[src/rtl/burst_read_master_pkg.sv]
// Shared types and constants for the burst read master.
package burst_read_master_pkg;

  // Controller states: waiting for a command, issuing reads, waiting for the stream to empty.
  typedef enum logic [1:0] {
    IDLE  = 2'd0,
    RUN   = 2'd1,
    DRAIN = 2'd2
  } state_t;

  // Output buffer depth; also the credit limit on words held in the buffer or in flight.
  localparam int FIFO_DEPTH = 3;

endpackage

[src/rtl/burst_read_master_if.sv]
// Command, memory-port and output-stream signals of the burst read master.
interface burst_read_master_if #(
  parameter int addrW = 8,
  parameter int dataW = 16,
  parameter int lenW  = 8
);
  logic             cmdValid;
  logic             cmdReady;
  logic [addrW-1:0] cmdAddr;
  logic [lenW-1:0]  cmdLen;

  logic             memEn;
  logic             memWEn;
  logic [addrW-1:0] memAddr;
  logic [dataW-1:0] memDOut;

  logic             outValid;
  logic             outReady;
  logic [dataW-1:0] outData;
  logic             outLast;

  // Side that issues reads and produces the stream.
  modport master (
    input  cmdValid, cmdAddr, cmdLen, memDOut, outReady,
    output cmdReady, memEn, memWEn, memAddr, outValid, outData, outLast
  );

  // Environment side: command source, memory, stream sink.
  modport slave (
    output cmdValid, cmdAddr, cmdLen, memDOut, outReady,
    input  cmdReady, memEn, memWEn, memAddr, outValid, outData, outLast
  );
endinterface

[src/rtl/burst_read_master_rd_skid_fifo.sv]
// Small synchronous FIFO holding returned read words until the stream sink takes them.
module rd_skid_fifo #(
  parameter int W     = 17,
  parameter int DEPTH = 3,
  parameter int CW    = $clog2(DEPTH + 1)
) (
  input  logic          clk,
  input  logic          rst,
  input  logic          push,
  input  logic [W-1:0]  pushData,
  input  logic          pop,
  output logic [W-1:0]  popData,
  output logic          empty,
  output logic [CW-1:0] count
);
  localparam int PW = (DEPTH > 1) ? $clog2(DEPTH) : 1;

  logic [W-1:0]  store [DEPTH];
  logic [PW-1:0] rdPtr;
  logic [PW-1:0] wrPtr;
  logic          full;
  logic          doPush;
  logic          doPop;

  // Flags and the head word; a push while full is only taken when the head leaves the same cycle.
  always_comb begin
    empty   = (count == CW'(0));
    full    = (count == CW'(DEPTH));
    doPop   = pop && !empty;
    doPush  = push && (!full || doPop);
    popData = store[rdPtr];
  end

  // Storage, pointers and occupancy count.
  always_ff @(posedge clk) begin
    if (rst) begin
      rdPtr <= '0;
      wrPtr <= '0;
      count <= '0;
      for (int i = 0; i < DEPTH; i++) store[i] <= '0;
    end else begin
      if (doPush) begin
        store[wrPtr] <= pushData;
        wrPtr        <= (wrPtr == PW'(DEPTH - 1)) ? '0 : wrPtr + PW'(1);
      end
      if (doPop) rdPtr <= (rdPtr == PW'(DEPTH - 1)) ? '0 : rdPtr + PW'(1);
      case ({doPush, doPop})
        2'b10:   count <= count + CW'(1);
        2'b01:   count <= count - CW'(1);
        default: count <= count;
      endcase
    end
  end
endmodule

[src/rtl/burst_read_master.sv]
// Burst read master: turns a (start address, length) command into sequential
// reads on a 1-cycle-latency memory port and streams the words out with a last marker.
//
// Handshakes: a transfer happens at a rising edge where valid and ready are both
// high. A source holds valid and its payload steady until that edge; ready may
// change freely. cmdReady is high only in IDLE (and never while rst is high);
// outValid/outData/outLast come from the FIFO head and do not change while
// outValid is high and outReady is low.
module burst_read_master
  import burst_read_master_pkg::*;
#(
  parameter int addrW = 8,
  parameter int dataW = 16,
  parameter int lenW  = 8
) (
  input  logic                clk,
  input  logic                rst,
  burst_read_master_if.master bus,
  output logic                busy,
  output state_t              dbgState
);
  localparam int CW  = $clog2(FIFO_DEPTH + 1);
  localparam int RW  = lenW + 1;
  localparam int CRW = CW + 1;

  state_t           state;
  state_t           stateNext;
  logic [addrW-1:0] addr;
  logic [RW-1:0]    remaining;
  logic             inflight;
  logic             inflightLast;
  logic             issue;
  logic             pop;
  logic             fifoEmpty;
  logic [CW-1:0]    fifoCount;
  logic [CRW-1:0]   credit;
  logic [dataW:0]   headWord;

  // Credit uses only registered counts so memEn never depends on outReady.
  assign credit = {1'b0, fifoCount} + {{CW{1'b0}}, inflight};

  // Next state and read issue.
  always_comb begin
    stateNext = state;
    issue     = 1'b0;
    case (state)
      IDLE: begin
        if (bus.cmdValid) stateNext = RUN;
      end
      RUN: begin
        if (credit < CRW'(FIFO_DEPTH)) begin
          issue = 1'b1;
          if (remaining == RW'(1)) stateNext = DRAIN;
        end
      end
      DRAIN: begin
        // Leave as soon as the final word is leaving, so busy drops the next cycle.
        if (!inflight && (fifoCount == CW'(0) || (fifoCount == CW'(1) && pop)))
          stateNext = IDLE;
      end
      default: stateNext = IDLE;
    endcase
  end

  // Port outputs.
  always_comb begin
    bus.cmdReady = (state == IDLE) && !rst;
    busy         = (state != IDLE);
    dbgState     = state;
    bus.memEn    = issue;
    bus.memWEn   = 1'b0;
    bus.memAddr  = addr;
    bus.outValid = !fifoEmpty;
    bus.outData  = headWord[dataW-1:0];
    bus.outLast  = headWord[dataW];
    pop          = !fifoEmpty && bus.outReady;
  end

  // State register.
  always_ff @(posedge clk) begin
    if (rst) state <= IDLE;
    else     state <= stateNext;
  end

  // Address/length counters and the one-deep record of the read in flight.
  always_ff @(posedge clk) begin
    if (rst) begin
      addr         <= '0;
      remaining    <= '0;
      inflight     <= 1'b0;
      inflightLast <= 1'b0;
    end else begin
      inflight     <= issue;
      inflightLast <= issue && (remaining == RW'(1));
      if (state == IDLE && bus.cmdValid) begin
        addr      <= bus.cmdAddr;
        remaining <= {1'b0, bus.cmdLen} + RW'(1);
      end else if (issue) begin
        addr      <= addr + addrW'(1);
        remaining <= remaining - RW'(1);
      end
    end
  end

  // Returned words are captured only in the cycle their read is in flight.
  rd_skid_fifo #(
    .W     (dataW + 1),
    .DEPTH (FIFO_DEPTH),
    .CW    (CW)
  ) u_fifo (
    .clk      (clk),
    .rst      (rst),
    .push     (inflight),
    .pushData ({inflightLast, bus.memDOut}),
    .pop      (pop),
    .popData  (headWord),
    .empty    (fifoEmpty),
    .count    (fifoCount)
  );
endmodule

[src/flat_wrapper.sv]
// flat-port wrapper written by rule: the top's interface ports become plain ports
module burst_read_master_flat import burst_read_master_pkg::*;
#(
  parameter int addrW = 8,
  parameter int dataW = 16,
  parameter int lenW  = 8
)
  (clk, rst, busy, dbgState, bus_cmdValid, bus_cmdAddr, bus_cmdLen, bus_memDOut, bus_outReady, bus_cmdReady, bus_memEn, bus_memWEn, bus_memAddr, bus_outValid, bus_outData, bus_outLast);
  burst_read_master_if #(.addrW(addrW), .dataW(dataW), .lenW(lenW)) bus_i ();
  input  logic clk;
  input  logic rst;
  output logic busy;
  output state_t dbgState;
  input wire logic [$bits(bus_i.cmdValid)-1:0] bus_cmdValid;
  input wire logic [$bits(bus_i.cmdAddr)-1:0] bus_cmdAddr;
  input wire logic [$bits(bus_i.cmdLen)-1:0] bus_cmdLen;
  input wire logic [$bits(bus_i.memDOut)-1:0] bus_memDOut;
  input wire logic [$bits(bus_i.outReady)-1:0] bus_outReady;
  output wire logic [$bits(bus_i.cmdReady)-1:0] bus_cmdReady;
  output wire logic [$bits(bus_i.memEn)-1:0] bus_memEn;
  output wire logic [$bits(bus_i.memWEn)-1:0] bus_memWEn;
  output wire logic [$bits(bus_i.memAddr)-1:0] bus_memAddr;
  output wire logic [$bits(bus_i.outValid)-1:0] bus_outValid;
  output wire logic [$bits(bus_i.outData)-1:0] bus_outData;
  output wire logic [$bits(bus_i.outLast)-1:0] bus_outLast;
  assign bus_i.cmdValid = bus_cmdValid;
  assign bus_i.cmdAddr = bus_cmdAddr;
  assign bus_i.cmdLen = bus_cmdLen;
  assign bus_i.memDOut = bus_memDOut;
  assign bus_i.outReady = bus_outReady;
  assign bus_cmdReady = bus_i.cmdReady;
  assign bus_memEn = bus_i.memEn;
  assign bus_memWEn = bus_i.memWEn;
  assign bus_memAddr = bus_i.memAddr;
  assign bus_outValid = bus_i.outValid;
  assign bus_outData = bus_i.outData;
  assign bus_outLast = bus_i.outLast;
  burst_read_master #(.addrW(addrW), .dataW(dataW), .lenW(lenW)) u_core (.clk(clk), .rst(rst), .bus(bus_i), .busy(busy), .dbgState(dbgState));
endmodule
[config.mk]
export PLATFORM = asap7
export DESIGN_NAME = burst_read_master_flat
export DESIGN_NICKNAME = d
export VERILOG_FILES = /design/src/rtl/burst_read_master_pkg.sv /design/src/rtl/burst_read_master_if.sv /design/src/rtl/burst_read_master_rd_skid_fifo.sv /design/src/rtl/burst_read_master.sv /design/src/flat_wrapper.sv
export SDC_FILE = /design/constraint.sdc
export NUM_CORES = 1
export LEC_CHECK = 0
export ABC_AREA = 1
export BUFFER_PORTS_ARGS = -buffer_cell BUFx3_ASAP7_75t_R
export CAP_MARGIN = 0
export CORE_UTILIZATION = 40
export CORNER = TC
export DETAILED_ROUTE_END_ITERATION = 8
export GPL_TIMING_DRIVEN = 1
export SETUP_SLACK_MARGIN = 10.0
export SLEW_MARGIN = 0
export SYNTH_ARGS = -nofsm -noshare
export SYNTH_HDL_FRONTEND = slang
export SYNTH_SLANG_ARGS = --single-unit
[constraint.sdc]
# times in ps, capacitances in fF
create_clock -name clk -period 268 [get_ports clk]
set_input_delay 13.4 -clock clk [delete_from_list [all_inputs] [get_ports clk]]
set_output_delay 13.4 -clock clk [all_outputs]
set_load 5 [all_outputs]
Word-level counts from Yosys, hierarchy flattened
Memory sizes are Yosys's and may differ from the RTL's. A register that Yosys moved wholly into a read port is not among the register bits.
Index checks and enable logic that the tools add are counted.
Word-level totals
  memory bits (read-only): 0
  latch bits: 0
  memories: 1
  register bits after elaboration: 27
  bits of input ports: 36
  output and inout port bits: 32
  memory bits (writable): 51
Memories
  u_core.u_fifo.store: depth 3, width 17, read ports 1, clocked after memory_dff 1, wr ports 3, RTL line burst_read_master_rd_skid_fifo.sv:18  | logic [W-1:0] store [DEPTH];
Operators by class
  reduce and logical (&&, ||, !) cells: 21
  mux-type cells: 24
  $lt $le $gt $ge: 1
  shifts and indexed selects: 0
  bitwise operators: 0
  div/mod/pow operators: 0
  $mul: 0
  add/subtract/negate cells: 8
  equality and inequality tests: 13
Operator list (number)
  $mux W2: 9
  $mux W9: 2
  $mux W17: 1
  $reduce_or A17 Y1: 1
  $mux W8: 2
  $eq A2 B2 Y1 const B: 5
  $add A8 B1 Y9 const B: 1
  $eq A9 B1 Y1 const B: 1
  $sub A9 B1 Y9 const B: 1
  $add A8 B1 Y8 const B: 1
  $logic_and A1 B1 Y1: 8
  $mux W1: 8
  $add A2 B1 Y2 const B: 3
  $eq A2 B1 Y1 const B: 3
  $ne A2 B1 Y1 const B: 3
  $pmux W2 S3: 1
  $reduce_bool A2 Y1: 3
  $logic_not A1 Y1: 4
  $logic_not A2 Y1: 2
  $pmux W2 S2: 1
  $reduce_and A4 Y1: 1
  $add A2 B1 Y3: 1
  $lt A3 B2 Y1 const B: 1
  $logic_or A1 B1 Y1: 2
  other kinds (2): 2

Longest topological paths before layout
Gate-level depths: netlist of run 1.
  depth after elaboration: 11
  depth in mapped cells: 9

Cells and area by module
Synthesis of run 1 repeated with hierarchy kept, for this count alone.
Unflattened totals
  cell total of the unflattened synthesis: 662
  area, all modules: 77.609 µm²
By module, submodules not included
  rd_skid_fifo: sequential area each 22.162 µm², area an instance 53.917 µm², instances 1, cells each 450
  burst_read_master: sequential area each 6.124 µm², area an instance 23.692 µm², instances 1, cells each 212

Worst setup path after synthesis of run 1
No wires, ideal clock.
  path kind: register -> register
  from: register u_core.state[0], in the netlist u_core.dbgState[0]
  to: register u_core.addr[2], in the netlist u_core.bus.memAddr[2]
  data arrival time: 238.1 ps
  path slack: 9.6 ps
  setup time: 20.3 ps
  required time: 247.7 ps
  clock period less this slack: 258.4 ps
  stages on the path, launching flop included: 7
  cell sequence: DFFHQNx1 > NAND2x1 > NOR2x2 > INVx1 > BUFx3 > OA21x2 > OA211x2
On the way
  word-level cells in the longest chain between the ends: 3
Ends and longest elaborated chain
  start: declaration: RTL line burst_read_master.sv:26  | state_t state;
  start signal: assignment: RTL line burst_read_master.sv:82  | else state <= stateNext;
  $eq A2 B1 Y1 or $logic_not A2 Y1 (tied branches): RTL line burst_read_master.sv:46, burst_read_master.sv:95
  $mux W1 or $logic_and A1 B1 Y1 (tied branches): RTL line burst_read_master.sv:46, burst_read_master.sv:95
  $reduce_bool A2 Y1 (no line) or $mux W8 (tied branches)
  end signal: assignment: RTL line burst_read_master.sv:96  | addr <= bus.cmdAddr;
  end signal: assignment: RTL line burst_read_master.sv:99  | addr <= addr + addrW'(1);
  end: declaration: RTL line burst_read_master.sv:28  | logic [addrW-1:0] addr;
Several ways; a longest one is shown, not always the timed one.
A chain may end at the register's enable or synchronous reset.

==> impl_metrics.toml, run 1 <==
[worst_setup_path]
path_max_fanout = 6
crit_family = "buffers and inverters"
cp_cell_sequence = "INVx2 > BUFx3 > AO21x1 > AO21x1 > NAND2x1 > BUFx3"
path_class = "flip-flop to output pin"
critical_path.reg2reg.startpoint = "u_core.dbgState[0]$_SDFFE_PP0P_"
end_kind = "output pin"
critical_path_required_ps = 255
critical_path.slowest_cell = "DFFHQNx1_ASAP7_75t_R"
worst-path-buf-inv = 3
critPathLaunchType = "flip-flop"
critical-path-max-stage-delay_ps = 69
critical_path_arrival_ps = 272

[grt]
global_route_wire_length_before_repair_um = 2392
grt.total_usage = 0.08027
grt_max_degree = 35
grt.overflow.total = 0
grt_pass1_vias = 4959

[placed_design]
place_hpwl_um = 980.6
placed_cells_incl_taps = 668
io_buffer_count = 66
post-place-ws_ps = 6.656
placed_cell_area_sq_um = 76.94
gpl_wtd_cong = 0.5451

[clocking]
cts_tree = "built"
tritoncts.num_buffers = 9
cts.clk_slew.worst_paths_ps = 28
cts_root_buf = "BUFx4_ASAP7_75t_R"
htree_levels = 3
worstSkewPairLatency_ps = 65
cts.sinks = 97
maximum_root_to_sink_buffer_count = 2

[pwr]
power.clock.fraction = 0.295
net_switching_component_of_the_power_uw = 313.2
total_leakage_power_nw = 82.29
power_switching_share = 0.2955
combPwrFrac = 0.265
power_mw = 1.060
p_per_area_nw_per_um2 = 12060
irDropWorstVdd_v = 0.003529
share_seq_of_total_power = 0.440
internal_cell_power_uw = 746.6

[yosys]
syn_nets = 554
post_synthesis_sequential_area_ratio = 0.4063
yosysWarningCount = 1
synth-main-ff-cell = "DFFHQNx1_ASAP7_75t_R"
synthTopCellsByArea = "DFFHQNx1_ASAP7_75t_R 41%, AO21x1_ASAP7_75t_R 13%, OAI22x1_ASAP7_75t_R 11%, NAND2x1_ASAP7_75t_R 5.9%, OAI21x1_ASAP7_75t_R 5.4%"
synthesis.instances = 518
post_synth.cell_area_avg_sq_um = 0.1344
mappedNetlistArea_sq_um = 69.62
ys_async_sr_fraction = 0
synth.most_common_cell = "AO21x1_ASAP7_75t_R"
synth_cell_types = 31
synthDominantCellAreaShare = 0.4063
post-synth-top-area-cell = "DFFHQNx1_ASAP7_75t_R"
synth.top_cells.by_count = "104 x AO21x1_ASAP7_75t_R, 97 x DFFHQNx1_ASAP7_75t_R, 51 x OAI22x1_ASAP7_75t_R, 50 x INVx1_ASAP7_75t_R, 47 x NAND2x1_ASAP7_75t_R"
synth-seq-cells = 97

[detailed_routing]
drt.antenna.violating_nets = 0
routed_wl_um = 1492
drt-vias-per-instance = 6.573
wl_on_m2_um = 604
detailedRoute.firstPassIterationCount = 3
route.m4.wl_um = 103
route.detailed.drc = 0
num_vias = 5107
detail_route.wl_per_cell_um = 1.920
detailroute.wirelength.m3_um = 746
detailedRoute.firstIterationViolations = 110

[die]
die_area_sq_um = 230.8
die_height_um = 15.19
placeableCoreArea_sq_um = 170.1
design.portCount = 68
dieWidth_um = 15.19
initial_utilization = 0.4094
placement_rows = 48

[timing]
finish_stage_setup_viols = 17
finalHoldViolCount = 0
timing_worst_slew_pin_value_ps = 71.78
finalCriticalPeriod_ps = 285.2
post_route_worst_hold_slack_ps = 2.594
final_layout_setup_total_negative_slack_ps = -265.3
final_critical_path_setup_slack_ps = -17.17
fmax_ghz = 3.507
final_skew_ps = 4.173
rsz0062_at_grt = "true"
final-max-slew-violation-count = 0
fin_crit_sh = 1.064
max_slew_margin = 0.7757

[outcome]
violated_checks = "negative setup slack"
outcome = "finished with violations"

[cells_and_area]
layout.cells.non_filler = 777
seqCellArea_sq_um = 28.29
multi_input_comb_area_sq_um = 35.81
final_layout_net_count = 712
post_layout_util = 0.5166
syn2layout_area_growth_pct = 26.20
nFillCells = 882
antenna_diode_instance_count = 0
drive_gt1_frac = 0.3583
finalInstanceArea_sq_um = 87.86

[flow_run]
cap_viol_max_count = 0

[min_path]
hold_path.startpoint = "bus_cmdLen[6]"
min-delay-path-class = "input port to flip-flop"
-- worst register-to-register path: stages (launching register included) --
cell and delay [ps]:
DFFHQNx1_ASAP7_75t_R 75, NOR2x1_ASAP7_75t_R 24, INVx2_ASAP7_75t_R 15, NOR2x2_ASAP7_75t_R 16, BUFx6f_ASAP7_75t_R 26, NOR2x2_ASAP7_75t_R 13
BUFx2_ASAP7_75t_R 26, BUFx3_ASAP7_75t_R 20, NAND2x1_ASAP7_75t_R 9, AOI21x1_ASAP7_75t_R 12
-- path summary, 6_finish.rpt --
check | to | slack (ps) | cells after the start
hold / removal | u_core.remaining[6]$_SDFFE_PP0P_ | 3 | 6
setup / recovery | bus_outData[13] | -17 | 6
hold reg to reg | u_core.u_fifo.store[0][5]$_SDFFCE_PN0P_ | 53 | 1
setup reg to reg | u_core.remaining[4]$_SDFFE_PP0P_ | 17 | 9
-- flip-flops by register name (all words and copies together), names as in the netlist, named ones only --
register             flops
u_core.u_fifo.wrPtr      2
u_core.dbgState          2
u_core.inflight          1
u_core.u_fifo.rdPtr      2
u_core.inflightLast      1
u_core.remaining         9
u_core.u_fifo.count      2
u_core.u_fifo.store     68
u_core.bus.memAddr       8
-- power groups by stage --
| stage | Combinational, mW | Sequential, mW | Clock (mW) |
|---|---|---|---|
| global placement | 0.242 | 0.485 | 0 |
| global route | 0.294 | 0.468 | 0.328 |
| floorplan | 0.191 | 0.483 | 0 |
| CTS | 0.265 | 0.467 | 0.316 |
| detailed placement | 0.243 | 0.485 | 0 |
| finish | 0.281 | 0.467 | 0.312 |
-- repair_timing --
| item | in CTS | in global routing |
|---|---|---|
| endpoints found under the setup margin | 87 | 51 |
| gates cloned | 2 | 3 |
| pin swaps | 9 | 4 |
| hold endpoints to repair | 82 | 0 |
| gates resized for setup | 17 | 19 |
| hold buffers | 62 | 0 |
| setup buffers | 12 | 14 |
-- per-layer routing --
metal | track usage | part of all wire | up-vias
M7 | 0 | 0 | -
M6 | 0 | 0 | 0
M5 | 0.02181 | 0.025 | 0
M4 | 0.01872 | 0.069 | 42
M3 | 0.1649 | 0.50 | 209
M2 | 0.1834 | 0.40 | 2767
M1 | - | - | 2089
-- area by class of cell --
cell class                 instances  area share
sequential                        97      0.3219
clock buffer                      15     0.02572
clock inverter                     1    0.001162
tie                                1   0.0004978
inverter                          55     0.03004
timing repair buffer             179      0.1812
multi-input combinational        333      0.4076
tap                               96     0.03186
-- layout by cell type (no fill, tap or decap), types with 3 or more instances in the layout --
cell type               n
NAND3x1_ASAP7_75t_R     5
BUFx6f_ASAP7_75t_R     10
AOI22x1_ASAP7_75t_R     3
BUFx4f_ASAP7_75t_R      5
INVx1_ASAP7_75t_R      47
NOR2x1_ASAP7_75t_R     18
DFFHQNx1_ASAP7_75t_R   97
BUFx2_ASAP7_75t_R      64
AOI21x1_ASAP7_75t_R    16
OR3x1_ASAP7_75t_R       9
OAI21x1_ASAP7_75t_R    32
NOR3x1_ASAP7_75t_R      3
NAND2x1_ASAP7_75t_R    45
BUFx3_ASAP7_75t_R     100
OAI22x1_ASAP7_75t_R    51
OA21x2_ASAP7_75t_R      8
INVx2_ASAP7_75t_R       5
AND3x1_ASAP7_75t_R      5
BUFx4_ASAP7_75t_R       9
AND2x2_ASAP7_75t_R      8
NOR2x2_ASAP7_75t_R      4
AO21x1_ASAP7_75t_R    104
NAND2x2_ASAP7_75t_R     6
OA211x2_ASAP7_75t_R     5
XOR2x2_ASAP7_75t_R      5
-- logic make-up after synthesis --
family	share of synthesized area
compound gates	0.3502
xor+xnor	0.01152
buf+inv	0.08251
flops	0.4063
other cells	0.0006283
simple gates	0.1489
No activity file was read; power rests on OpenSTA's default activity.
==> run 2, diff against run 1 <==
--- a/config.mk
+++ b/config.mk
@@ -8,6 +8,7 @@
 export ABC_AREA = 1
 export BUFFER_PORTS_ARGS = -buffer_cell BUFx3_ASAP7_75t_R
 export CAP_MARGIN = 0
+export CORE_MARGIN = 0.5
 export CORE_UTILIZATION = 40
 export CORNER = TC
 export DETAILED_ROUTE_END_ITERATION = 8
==> run 2 against run 1 <==
  * The run still ends with negative setup slack unresolved
  * Core utilization shrank 0.45 points
  * Design area fell by 0.86%
  * Critical path depth decreased by 1
  * Setup slack improved by 5.5 ps
  * Count of clock-buffer cells in the layout fell by 4
  * Non-clock buffer count up 6
  * Hold slack better by 3.6 ps
  * Clock power is 28% lower
==> impl_metrics.toml, run 2 (synthesis results as in run 1) <==
[worst_setup_path]
path_class = "flip-flop to output pin"
critical_path.slowest_cell = "DFFHQNx1_ASAP7_75t_R"
end_kind = "output pin"
critical_path_arrival_ps = 266
crit_family = "flip-flops"
cp_cell_sequence = "BUFx10 > AO21x1 > AO21x1 > NAND2x1 > BUFx3"
path_max_fanout = 34
critical_path.most_common_cell = "AO21x1_ASAP7_75t_R"
worst-path-buf-inv = 2
critical_path_required_ps = 255
critPathLaunchType = "flip-flop"
rrSetupSlack_ps = 21
critical-path-max-stage-delay_ps = 64

[clocking]
maximum_root_to_sink_buffer_count = 2
htree_levels = 3
cts_root_buf = "BUFx4_ASAP7_75t_R"
cts.sinks = 97
tritoncts.num_buffers = 9
worstSkewPairLatency_ps = 66
cts.clk_slew.worst_paths_ps = 29
cts_tree = "built"

[placed_design]
io_buffer_count = 66
place_hpwl_um = 965.4
gpl_wtd_cong = 0.5481
placed_cells_incl_taps = 671

[detailed_routing]
detailedRoute.firstPassIterationCount = 4
routed_wl_um = 1399
detailedRoute.firstIterationViolations = 82
route.detailed.drc = 0
drt.antenna.violating_nets = 0
detail_route.wl_per_cell_um = 1.787
drt-vias-per-instance = 6.544
detailroute.wirelength.m3_um = 687
route.m4.wl_um = 85
num_vias = 5124
wl_on_m2_um = 588

[timing]
final_skew_ps = 4.684
max_slew_margin = 0.7467
finalCriticalPeriod_ps = 279.7
final_layout_setup_total_negative_slack_ps = -139.1
rsz0062_at_grt = "true"
final_critical_path_setup_slack_ps = -11.70
fmax_ghz = 3.575
final-max-slew-violation-count = 0
finalHoldViolCount = 0
fin_crit_sh = 1.044
timing_worst_slew_pin_value_ps = 81.06
finish_stage_setup_viols = 17

[die]
initial_utilization = 0.4094
dieWidth_um = 14.19
design.portCount = 68
die_height_um = 14.19
die_area_sq_um = 201.4
placement_rows = 48
placeableCoreArea_sq_um = 170.1

[cells_and_area]
layout.cells.non_filler = 783
post_layout_util = 0.5122
drive_gt1_frac = 0.3610
largest_register_ff_count = 68
antenna_diode_instance_count = 0
largest-register = "u_core.u_fifo.store"
syn2layout_area_growth_pct = 25.11
most-common-layout-cells = "106 x BUFx3_ASAP7_75t_R, 104 x AO21x1_ASAP7_75t_R, 97 x DFFHQNx1_ASAP7_75t_R"
layout_commonest_cell = "BUFx3_ASAP7_75t_R"
final_layout_net_count = 719

[pwr]
irDropWorstVdd_v = 0.002877
power_switching_share = 0.3190
power.clock.fraction = 0.233
combPwrFrac = 0.285
p_per_area_nw_per_um2 = 11100
total_leakage_power_nw = 81.18
net_switching_component_of_the_power_uw = 308.5
share_seq_of_total_power = 0.482
internal_cell_power_uw = 658.5

[grt]
grt_pass1_vias = 4883
global_route_wire_length_before_repair_um = 2239
grt.total_usage = 0.08821
grt.overflow.total = 0
grt_max_degree = 35

[flow_run]
cap_viol_max_count = 0

[outcome]
outcome = "finished with violations"
violated_checks = "negative setup slack"

[min_path]
min-delay-path-class = "input port to flip-flop"
run 2: per-layer routing:
| layer | share of wire | track usage | up-vias |
|---|---|---|---|
| M2 | 0.42 | 0.2072 | 2775 |
| M6 | 0 | 0 | 0 |
| M3 | 0.49 | 0.1766 | 204 |
| M5 | 0.026 | 0.02861 | 0 |
| M4 | 0.061 | 0.01707 | 42 |
| M7 | 0 | 0 | - |
| M1 | - | - | 2103 |
run 2: stage by stage:
stage	instance area, sq um	hold WS, ps	worst slack, ps	total power [mW]
CTS	85.26	0.4274	-13.36	0.9619
global placement	77.14	38.87	8.273	0.7269
floorplan	69.62	21.70	9.602	0.6739
finish	87.10	6.155	-11.70	0.9671
global route	87.10	3.349	-23.91	0.9966
detailed placement	77.14	38.98	4.451	0.7279
run 2: worst register-to-register path, stage by stage (launching register included):
cell,delay [ps]
DFFHQNx1_ASAP7_75t_R,72
INVx4_ASAP7_75t_R,19
NAND2x2_ASAP7_75t_R,11
OA21x2_ASAP7_75t_R,33
AND2x6_ASAP7_75t_R,34
BUFx3_ASAP7_75t_R,27
AO21x1_ASAP7_75t_R,27
OAI21x1_ASAP7_75t_R,9
run 2: timing repair:
action                                  in CTS  in global routing
resized for setup                           16                  6
pin swaps                                   13                  8
gates cloned                                 1                  1
endpoints found under the setup margin      76                 60
hold buffers                                62                  2
endpoints found under the hold margin       81                  2
setup buffers                               16                 15
run 2: layout make-up:
type	count	area, sq um
Clock buffer	11	1.152
Clock inverter	4	0.3353
Fill cell	904	82.96
Inverter	55	2.624
Multi-Input combinational cell	334	35.78
Sequential cell	97	28.29
Tap cell	96	2.799
Tie cell	1	0.04374
Timing Repair Buffer	185	16.08
run 2: final timing paths:
kind | to | cells after the start | from
max | bus_outData[8] | 5 | flip-flop
min | u_core.bus.memAddr[1]$_SDFFE_PP0P_ | 5 | bus_cmdAddr[1]
max reg2reg | u_core.u_fifo.store[3][1]$_DFFE_PP_ | 7 | u_core.u_fifo.count[0]$_SDFFE_PP0P_
min reg2reg | u_core.u_fifo.store[0][10]$_SDFFCE_PN0P_ | 1 | u_core.u_fifo.store[0][10]$_SDFFCE_PN0P_
run 2: power groups by stage:
stage / clock network (mW) / logic (mW) / registers, mW
5_1_grt: 0.242 / 0.287 / 0.467
2_1_floorplan: 0 / 0.191 / 0.483
6_report: 0.225 / 0.275 / 0.466
3_5_place_dp: 0 / 0.243 / 0.485
3_3_place_gp: 0 / 0.242 / 0.485
4_1_cts: 0.229 / 0.267 / 0.466
==> run 3, diff against run 2 <==
--- a/config.mk
+++ b/config.mk
@@ -8,11 +8,14 @@
 export ABC_AREA = 1
 export BUFFER_PORTS_ARGS = -buffer_cell BUFx3_ASAP7_75t_R
 export CAP_MARGIN = 0
-export CORE_MARGIN = 0.5
-export CORE_UTILIZATION = 40
+export CELL_PAD_IN_SITES_DETAIL_PLACEMENT = 1
+export CELL_PAD_IN_SITES_GLOBAL_PLACEMENT = 2
+export CORE_MARGIN = 1
+export CORE_UTILIZATION = 39
 export CORNER = TC
 export DETAILED_ROUTE_END_ITERATION = 8
 export GPL_TIMING_DRIVEN = 1
+export PLACE_DENSITY_LB_ADDON = 0.1
 export SETUP_SLACK_MARGIN = 10.0
 export SLEW_MARGIN = 0
 export SYNTH_ARGS = -nofsm -noshare
==> constraint.sdc (replaced) <==
# times in ps, capacitances in fF
create_clock -name clk -period 268 [get_ports clk]
set_input_delay 13.4 -clock clk [delete_from_list [all_inputs] [get_ports clk]]
set_output_delay 13.4 -clock clk [all_outputs]
set_load 1 [all_outputs]
==> run 3 against run 2 <==
  * The run still ends with negative setup slack unresolved
  * Global-route usage down 0.40 points
  * Sequential power hardly changed
  * Hold slack worse by 5.3 ps
  * Highest routed layer unchanged
==> impl_metrics.toml, run 3 (synthesis results as in run 1) <==
[detailed_routing]
route.detailed.drc = 0
detail_route.wl_per_cell_um = 2.048
num_vias = 5161
detailedRoute.firstPassIterationCount = 2
wl_on_m2_um = 616
drt-vias-per-instance = 6.642
top_signal_layer_used = "M5"
drt.antenna.violating_nets = 0
detailedRoute.firstIterationViolations = 51
detailroute.wirelength.m3_um = 838
route.m4.wl_um = 100
routed_wl_um = 1591

[die]
dieWidth_um = 15.36
die_area_sq_um = 235.9
design.portCount = 68
placement_rows = 49
placeableCoreArea_sq_um = 175.7
initial_utilization = 0.3961
die_height_um = 15.36

[clocking]
tritoncts.num_buffers = 9
cts.clk_slew.worst_paths_ps = 30
cts_root_buf = "BUFx4_ASAP7_75t_R"
cts_tree = "built"
htree_levels = 3
cts.sinks = 97
maximum_root_to_sink_buffer_count = 2
worstSkewPairLatency_ps = 66

[placed_design]
io_buffer_count = 66
place_hpwl_um = 1032
gpl_wtd_cong = 0.5470
placed_cells_incl_taps = 673
post-place-ws_ps = 10.94

[worst_setup_path]
critical_path_arrival_ps = 260
cp_cell_sequence = "INVx2 > BUFx12f > AO21x1 > AO21x1 > NAND2x1 > BUFx3"
critical_path.slowest_cell = "DFFHQNx1_ASAP7_75t_R"
critical_path_required_ps = 255
critical_path.most_common_cell = "AO21x1_ASAP7_75t_R"
critical-path-max-stage-delay_ps = 65
critPathLaunchType = "flip-flop"
path_max_fanout = 9
path_class = "flip-flop to output pin"
end_kind = "output pin"

[cells_and_area]
post_layout_util = 0.4982
layout.cells.non_filler = 777
multi_input_comb_area_sq_um = 35.72
seqCellArea_sq_um = 28.29
largest_register_ff_count = 68
syn2layout_area_growth_pct = 25.76
final_layout_net_count = 710
nFillCells = 1184
antenna_diode_instance_count = 0
largest-register = "u_core.u_fifo.store"
drive_gt1_frac = 0.3549
most-common-layout-cells = "104 x AO21x1_ASAP7_75t_R, 97 x DFFHQNx1_ASAP7_75t_R, 90 x BUFx3_ASAP7_75t_R"
layout_commonest_cell = "AO21x1_ASAP7_75t_R"

[timing]
fin_crit_sh = 1.021
final_critical_path_setup_slack_ps = -5.708
finalHoldViolCount = 0
max_slew_margin = 0.7831
final_skew_ps = 4.955
finalCriticalPeriod_ps = 273.7
fmax_ghz = 3.654
post_route_worst_hold_slack_ps = 0.8819
rsz0062_at_grt = "true"
timing_worst_slew_pin_value_ps = 69.42
final-max-slew-violation-count = 0
finish_stage_setup_viols = 17

[pwr]
p_per_area_nw_per_um2 = 11160
total_leakage_power_nw = 81.52
irDropWorstVdd_v = 0.002899

[min_path]
min-delay-path-class = "input port to flip-flop"

[outcome]
violated_checks = "negative setup slack"
outcome = "finished with violations"

[flow_run]
cap_viol_max_count = 0

[grt]
grt.total_usage = 0.08421
grt.overflow.total = 0
grt_max_degree = 35
grt_pass1_vias = 5269
global_route_wire_length_before_repair_um = 2511
[run 3: path summary, 6_finish.rpt]
path | startpoint | end | slack [ps] | cells after the start
min | bus_cmdLen[2] | u_core.remaining[3]$_SDFFE_PP0P_ | 0.9 | 5
max | flip-flop | bus_outData[9] | -6 | 6
max reg2reg | u_core.u_fifo.count[0]$_SDFFE_PP0P_ | u_core.bus.memAddr[1]$_SDFFE_PP0P_ | 15 | 8
min reg2reg | u_core.u_fifo.store[2][6]$_SDFFCE_PN0P_ | u_core.u_fifo.store[2][6]$_SDFFCE_PN0P_ | 53 | 1
[run 3: metal layers]
metal,global-route usage,up-vias
M2,0.1769,2863
M4,0.02522,44
M1,-,2085
M3,0.1863,169
M6,0,0
M7,0,-
M5,0.01701,0
[run 3: metrics by stage]
step | setup TNS [ps] | cell area, sq um | total power, mW
after floorplan | 0 | 69.62 | 0.6491
after global placement | 0 | 77.43 | 0.7061
after detailed placement | 0 | 77.43 | 0.7077
after CTS | -98.23 | 86.04 | 0.9725
after global routing | -276.4 | 87.55 | 1.008
final | -55.83 | 87.55 | 0.9769
[run 3: layout make-up]
type / instances / area share
tie cells: 1 / 0.0004996
inverters: 55 / 0.02998
multi-input cells: 333 / 0.4080
clock buffers: 12 / 0.01549
well taps: 98 / 0.03264
repair buffers: 177 / 0.1835
flip-flops and latches: 97 / 0.3231
clock inverters: 4 / 0.006828
[run 3: where the power goes]
part / internal [mW] / leakage [nW] / switching (mW)
clock network: 0.0991 / 2.13 / 0.153
registers: 0.451 / 21.3 / 0.0143
logic: 0.129 / 58.1 / 0.130
[run 3: timing repair]
item / CTS / global route
hold buffers: 64 / 1
gates resized for setup: 15 / 19
hold endpoints to repair: 82 / 1
setup buffers: 12 / 8
pin swaps: 5 / 10
gates cloned: 2 / 1
endpoints found under the setup margin: 67 / 25
[run 3: critical path: cells and delay by family, from the launching register on]
kind	cells	cell delay, ps
AO/OA/AOI/OAI	2	46
buffers and inverters	3	65
flip-flops	1	65
AND/OR/NAND/NOR	1	13
